[src/rtl/ps2_pkg.sv]
// Shared scan-code constants and frame-state encoding for the PS/2 front end.
// Imported by ps2_frame_rx and ps2_key_decoder.
package ps2_pkg;

    localparam logic [7:0] SC_BREAK = 8'hF0;
    localparam logic [7:0] SC_EXT   = 8'hE0;
    localparam logic [7:0] SC_A     = 8'h1C;
    localparam logic [7:0] SC_W     = 8'h1D;
    localparam logic [7:0] SC_D     = 8'h23;
    localparam logic [7:0] SC_LEFT  = 8'h6B;
    localparam logic [7:0] SC_UP    = 8'h75;
    localparam logic [7:0] SC_RIGHT = 8'h74;

    typedef enum logic [1:0] {
        ST_IDLE,
        ST_DATA,
        ST_PARITY,
        ST_STOP
    } frame_state_t;

endpackage

[src/rtl/ps2_frame_rx.sv]
// PS/2 deframer: sync, keyClock glitch filter, fall strobe, frame FSM, timeout.
// Parity enforcement is built in only when PS2_PARITY_CHECK_EN is defined.
module ps2_frame_rx
    import ps2_pkg::*;
#(
    parameter int CLK_HZ     = 50_000_000,
    parameter int FILTER_LEN = 8,
    parameter int TIMEOUT_US = 2000
) (
    input  logic       i_clk,
    input  logic       i_rst,
    input  logic       i_ps2_clk,
    input  logic       i_ps2_data,
    output logic [7:0] o_byte,
    output logic       o_byte_ok,
    output logic       o_err
);

    localparam int TIMEOUT_CYC = (CLK_HZ / 1_000_000) * TIMEOUT_US;
    localparam int TW = (TIMEOUT_CYC > 2) ? $clog2(TIMEOUT_CYC) : 1;
    localparam int FW = $clog2(FILTER_LEN + 1);
    localparam logic [TW-1:0] TMAX = TW'(TIMEOUT_CYC - 1);
    localparam logic [FW-1:0] FMAX = FW'(FILTER_LEN - 1);

    logic [1:0]    r_clk_sync;
    logic [1:0]    r_dat_sync;
    logic          r_filt;
    logic          r_filt_d;
    logic [FW-1:0] r_fcnt;
    logic [TW-1:0] r_tcnt;
    logic [7:0]    r_shift;
    logic [2:0]    r_bitcnt;
    logic          r_parity;
    frame_state_t  r_state;
    frame_state_t  w_state_nxt;

    logic w_clk_s;
    logic w_dat_s;
    logic w_fall;
    logic w_par_ok;
    logic w_timeout;
    logic w_byte_ok;
    logic w_err;

    assign w_clk_s = r_clk_sync[1];
    assign w_dat_s = r_dat_sync[1];
    assign w_fall  = r_filt_d & ~r_filt;

`ifdef PS2_PARITY_CHECK_EN
    assign w_par_ok = ^{r_shift, r_parity};
`else
    // parity bit is still captured, but never rejects a frame here
    assign w_par_ok = ^{r_shift, r_parity} | 1'b1;
`endif

    assign w_timeout = (r_state != ST_IDLE) && (r_tcnt == TMAX);

    always_ff @(posedge i_clk or posedge i_rst) begin
        if (i_rst) begin
            r_clk_sync <= 2'b11;
            r_dat_sync <= 2'b11;
        end else begin
            r_clk_sync <= {r_clk_sync[0], i_ps2_clk};
            r_dat_sync <= {r_dat_sync[0], i_ps2_data};
        end
    end

    always_ff @(posedge i_clk or posedge i_rst) begin
        if (i_rst) begin
            r_filt   <= 1'b1;
            r_filt_d <= 1'b1;
            r_fcnt   <= '0;
        end else begin
            r_filt_d <= r_filt;
            if (w_clk_s == r_filt) begin
                r_fcnt <= '0;
            end else if (r_fcnt == FMAX) begin
                r_filt <= w_clk_s;
                r_fcnt <= '0;
            end else begin
                r_fcnt <= r_fcnt + 1'b1;
            end
        end
    end

    always_ff @(posedge i_clk or posedge i_rst) begin
        if (i_rst) begin
            r_tcnt <= '0;
        end else if (w_fall) begin
            r_tcnt <= '0;
        end else if (r_tcnt != TMAX) begin
            r_tcnt <= r_tcnt + 1'b1;
        end
    end

    always_ff @(posedge i_clk or posedge i_rst) begin
        if (i_rst) begin
            r_state <= ST_IDLE;
        end else begin
            r_state <= w_state_nxt;
        end
    end

    // a fall wins over a coincident timeout
    always_comb begin
        w_state_nxt = r_state;
        w_byte_ok   = 1'b0;
        w_err       = 1'b0;
        if (w_fall) begin
            unique case (r_state)
                ST_IDLE: begin
                    if (!w_dat_s) w_state_nxt = ST_DATA;
                    else          w_err = 1'b1;
                end
                ST_DATA: begin
                    if (r_bitcnt == 3'd7) w_state_nxt = ST_PARITY;
                end
                ST_PARITY: w_state_nxt = ST_STOP;
                ST_STOP: begin
                    w_state_nxt = ST_IDLE;
                    if (w_dat_s && w_par_ok) w_byte_ok = 1'b1;
                    else                     w_err = 1'b1;
                end
            endcase
        end else if (w_timeout) begin
            w_state_nxt = ST_IDLE;
            w_err       = 1'b1;
        end
    end

    always_ff @(posedge i_clk or posedge i_rst) begin
        if (i_rst) begin
            r_shift  <= '0;
            r_bitcnt <= '0;
            r_parity <= 1'b0;
        end else if (w_fall) begin
            if (r_state == ST_IDLE) begin
                r_bitcnt <= '0;
            end else if (r_state == ST_DATA) begin
                r_shift  <= {w_dat_s, r_shift[7:1]};
                r_bitcnt <= r_bitcnt + 3'd1;
            end else if (r_state == ST_PARITY) begin
                r_parity <= w_dat_s;
            end
        end
    end

    assign o_byte    = r_shift;
    assign o_byte_ok = w_byte_ok;
    assign o_err     = w_err;

endmodule

[src/rtl/ps2_key_decoder.sv]
// PS/2 keyboard front end: make/break decode into held left/up/right levels.
// Build with PS2_PARITY_CHECK_EN defined to reject frames with bad parity.
module ps2_key_decoder
    import ps2_pkg::*;
#(
    parameter int CLK_HZ     = 50_000_000,
    parameter int FILTER_LEN = 8,
    parameter int TIMEOUT_US = 2000
) (
    input  logic       sysclk,
    input  logic       rst,
    input  logic       keyClock,
    input  logic       keyData,
    output logic [7:0] code,
    output logic       code_valid,
    output logic       left,
    output logic       up,
    output logic       right,
    output logic       frame_err
);

    logic [7:0] w_byte;
    logic       w_byte_ok;
    logic       w_err;
    logic [8:0] w_key;
    logic       w_hit_l;
    logic       w_hit_u;
    logic       w_hit_r;

    logic [7:0] r_code;
    logic       r_valid;
    logic       r_err;
    logic       r_left;
    logic       r_up;
    logic       r_right;
    logic       r_brk;
    logic       r_ext;

    ps2_frame_rx #(
        .CLK_HZ    (CLK_HZ),
        .FILTER_LEN(FILTER_LEN),
        .TIMEOUT_US(TIMEOUT_US)
    ) u_rx (
        .i_clk     (sysclk),
        .i_rst     (rst),
        .i_ps2_clk (keyClock),
        .i_ps2_data(keyData),
        .o_byte    (w_byte),
        .o_byte_ok (w_byte_ok),
        .o_err     (w_err)
    );

    assign w_key   = {r_ext, w_byte};
    assign w_hit_l = (w_key == {1'b0, SC_A}) || (w_key == {1'b1, SC_LEFT});
    assign w_hit_u = (w_key == {1'b0, SC_W}) || (w_key == {1'b1, SC_UP});
    assign w_hit_r = (w_key == {1'b0, SC_D}) || (w_key == {1'b1, SC_RIGHT});

    always_ff @(posedge sysclk or posedge rst) begin
        if (rst) begin
            r_code  <= 8'h00;
            r_valid <= 1'b0;
            r_err   <= 1'b0;
            r_left  <= 1'b0;
            r_up    <= 1'b0;
            r_right <= 1'b0;
            r_brk   <= 1'b0;
            r_ext   <= 1'b0;
        end else begin
            r_valid <= w_byte_ok;
            r_err   <= w_err;
            if (w_byte_ok) begin
                r_code <= w_byte;
                if (w_byte == SC_BREAK) begin
                    r_brk <= 1'b1;
                end else if (w_byte == SC_EXT) begin
                    r_ext <= 1'b1;
                end else begin
                    if (w_hit_l) r_left  <= ~r_brk;
                    if (w_hit_u) r_up    <= ~r_brk;
                    if (w_hit_r) r_right <= ~r_brk;
                    r_brk <= 1'b0;
                    r_ext <= 1'b0;
                end
            end
        end
    end

    assign code       = r_code;
    assign code_valid = r_valid;
    assign frame_err  = r_err;
    assign left       = r_left;
    assign up         = r_up;
    assign right      = r_right;

endmodule

[config.mk]
export PLATFORM = ihp-sg13g2
export DESIGN_NAME = ps2_key_decoder
export DESIGN_NICKNAME = d
export VERILOG_FILES = /design/src/rtl/ps2_pkg.sv /design/src/rtl/ps2_frame_rx.sv /design/src/rtl/ps2_key_decoder.sv
export SDC_FILE = /design/constraint.sdc
export NUM_CORES = 1
export LEC_CHECK = 0
export ABC_AREA = 1
export BUFFER_PORTS_ARGS = -buffer_cell sg13g2_buf_4
export CORE_MARGIN = 17
export CORE_UTILIZATION = 53
export DETAILED_ROUTE_END_ITERATION = 7
export GPL_ROUTABILITY_DRIVEN = 0
export PLACE_DENSITY = 0.81
export SKIP_CTS_REPAIR_TIMING = 1
export SLEW_MARGIN = 25
export SYNTH_ARGS = -nofsm -noshare
export SYNTH_HDL_FRONTEND = slang
export SYNTH_SLANG_ARGS = --single-unit
[constraint.sdc]
create_clock -name sysclk -period 1.65 [get_ports sysclk]
set_clock_uncertainty 0.2 [all_clocks]
set_input_delay 0.33 -clock sysclk [delete_from_list [all_inputs] [get_ports sysclk]]
set_output_delay 0.33 -clock sysclk [all_outputs]
set_load 0.02 [all_outputs]
==> impl_metrics.sql <==
INSERT INTO impl_metrics (metric_group, metric, value, unit) VALUES
('outcome', 'run_status', 'finished, final reports clean', ''),
('cells_and_area', 'mostFrequentLayoutCell', 'nand2_1', ''),
('critical_path', 'worstSetupPathType', 'reg2reg', ''),
('drt', 'route.detailed.wl_per_inst', '18.90', 'um'),
('critical_path', 'critPathMaxFanout', '6', ''),
('critical_path', 'critical-path-top-delay-family', 'simple AND/OR/NAND/NOR gates', ''),
('global_routing', 'antenna_found_initial', '0', ''),
('clock_network', 'tritoncts', 'built', ''),
('critical_path', 'r2r_slack', '0.27', 'ns'),
('timing', 'setup-violations-final', '0', ''),
('timing', 'period_minus_slack', '1.383', 'ns'),
('cells_and_area', 'diodes_inserted', '0', ''),
('logic_synthesis', 'synth.net_count', '282', ''),
('logic_synthesis', 'mean_instance_size_in_the_synthesized_netlist', '16.17', 'um^2'),
('global_routing', 'wire_length_of_the_first_global_routing_pass', '10320', 'um'),
('job', 'max_cap_viol_count', '0', ''),
('global_routing', 'grt_util_all_layers', '5.706', '%'),
('logic_synthesis', 'synth_area', '0.004496', 'mm^2'),
('drt', 'dr.first_iter.drc_count', '71', ''),
('drt', 'dr_wl_metal4', '54', 'um'),
('worst_hold_path', 'hold_path_class', 'reg2reg', ''),
('worst_hold_path', 'worstHoldPathCells', '0', ''),
('cells_and_area', 'drive_above_1_share', '11.99', '%'),
('cells_and_area', 'finalNonFillerCells', '317', ''),
('drt', 'first_pass_iters', '5', ''),
('logic_synthesis', 'synth_comb_area_leader', 'simple AND/OR/NAND/NOR gates', ''),
('clock_network', 'clock_latency_of_the_later_clocked_register_in_the_worst_skew_pair', '0.23', 'ns'),
('timing', 'final_hold_viols', '0', ''),
('global_routing', 'grt_residual_overflow', '0', ''),
('clock_network', 'cts.reportedPaths.clkPinSlew', '0.05', 'ns'),
('clock_network', 'htreeDepth', '3', ''),
('timing', 'fanout_violations', '0', ''),
('cells_and_area', 'flow.area_growth_from_synthesis', '10.65', '%'),
('clock_network', 'cts_num_sinks', '55', ''),
('place', 'post_place_worst_slack', '0.2787', 'ns'),
('clock_network', 'clock-root-buffer', 'buf_4', ''),
('logic_synthesis', 'yosys-top-cells-area', 'dfrbpq_1, nand2_1, o21ai_1, nor2_1, inv_1', ''),
('drt', 'totalWireLength', '5991', 'um'),
('critical_path', 'crit_chain', 'nor2b_2, nand3_1, buf_1, buf_1, o21ai_1', ''),
('timing', 'max_slew_margin', '89.95', '%'),
('timing', 'postLayoutSetupSlackWorst', '0.2675', 'ns'),
('cells_and_area', 'design.final.nets', '322', ''),
('logic_synthesis', 'multiplexer_area_fraction_after_synthesis', '0.4036', '%'),
('worst_hold_path', 'holdCritStartpoint', 'u_rx.r_dat_sync[0]', ''),
('floorplanning', 'floorplan.core_area', '0.007971', 'mm^2'),
('clock_network', 'ctsLongestPathBuffers', '2', ''),
('logic_synthesis', 'synth.yosys.seq_area_share', '59.93', '%'),
('cells_and_area', 'finalCoreUtilization', '62.42', '%'),
('power_and_ir_drop', 'p_per_area', '592.0', 'mW/mm^2'),
('logic_synthesis', 'synth_simple_gate_area_share', '24.86', '%'),
('critical_path', 'cpMaxStageDelayCell', 'nand3_1', ''),
('critical_path', 'cpPeakStageDelay', '0.25', 'ns'),
('drt', 'metal2_length', '3199', 'um'),
('drt', 'via_total_after_detailed_routing', '1834', ''),
('critical_path', 'worst-endpoint-required', '1.55', 'ns'),
('critical_path', 'worst-endpoint-arrival', '1.28', 'ns'),
('place', 'port_buffers', '16', ''),
('logic_synthesis', 'synth_largest_area_cell', 'dfrbpq_1', ''),
('drt', 'vias_per_cell', '5.785', ''),
('timing', 'achievable_clock_frequency', '723.3', 'MHz'),
('timing', 'setup_repair_after_global_routing_missed_its_margin', 'no', ''),
('critical_path', 'cp_common_cell', 'buf_1', ''),
('floorplanning', 'floorplan.die.width', '126.1', 'um'),
('timing', 'worstMarginPinSlew', '0.2519', 'ns'),
('critical_path', 'timing.reg2reg.worst_path_depth', '5', ''),
('clock_network', 'cts_buffers', '9', ''),
('critical_path', 'kind_of_start_point_of_the_critical_path', 'flip-flop', ''),
('critical_path', 'worst_setup_path_end_kind', 'flip-flop', ''),
('timing', 'setup_total_negative_slack', '0', 'ns'),
('floorplanning', 'dieArea', '0.01590', 'mm^2'),
('timing', 'fin_crit_sh', '83.79', '%');
[layout make-up]
class                           instances  area [um^2]
Fill cell                             413         2996
Sequential cell                        55         2694
Multi-Input combinational cell        181         1553
Timing Repair Buffer                   35        391.9
Inverter                               36        199.6
Clock buffer                            9        130.6
Clock inverter                          1        5.443
[synth_stat cells]
library cell,instances
a21oi_1,16
a22oi_1,2
and2_1,1
and3_1,1
buf_1,2
buf_2,4
dfrbpq_1,55
inv_1,35
inv_2,1
mux2_1,1
nand2_1,58
nand2_2,3
nand2b_1,1
nand3_1,12
nand3b_1,1
nand4_1,1
nor2_1,27
nor2_2,1
nor2b_1,7
nor2b_2,3
nor3_1,14
nor3_2,2
nor4_1,3
o21ai_1,26
xor2_1,1
[through the flow]
stage | hold WS, ns | area [um^2]
after detailed placement | -0.01578 | 4806
after CTS | 0.001274 | 4942
after global placement | -0.01498 | 4806
after floorplan | -0.01642 | 4498
after global routing | 0.007850 | 4975
final | 0.001582 | 4975
[per-layer routing]
metal	vias to the layer above	GRT usage, %	share of wire, %
Metal4	0	0	0.90
Metal2	802	13.81	53
Metal3	16	9.505	46
Metal1	1016	-	-
Metal5	-	0	0
[power by group]
group | total, uW | switching (uW) | internal [uW]
Sequential | 2120 | 82.4 | 2040
Combinational | 356 | 206 | 150
Clock | 464 | 261 | 203
[worst max-delay path by stage]
stage | cells after the start | endpoint | from
CTS | 5 | code[5] | u_rx.r_filt
floorplan | 1 | code[0] | rst
detailed placement | 5 | code[5] | u_rx.r_filt
global route | 5 | code[5] | u_rx.r_filt
global placement | 6 | u_rx.r_bitcnt[1] | u_rx.r_filt
finish | 5 | code[5] | u_rx.r_filt
[registers in the layout, indices dropped and copies added (netlist names), 2 cells and up]
name             count
u_rx.r_clk_sync      2
u_rx.r_tcnt         17
u_rx.r_fcnt          4
u_rx.r_bitcnt        3
u_rx.r_state         2
u_rx.o_byte          8
code                 8
u_rx.r_dat_sync      2
[logic make-up (layout without fill, tap and decap cells)]
family / count (synthesis) / after routing
buf+inv: 42 / 81
xor+xnor: 1 / 1
mux: 1 / 1
compound gates: 44 / 44
flops: 55 / 55
simple gates: 135 / 135
No activity file was read; power rests on OpenSTA's default activity.
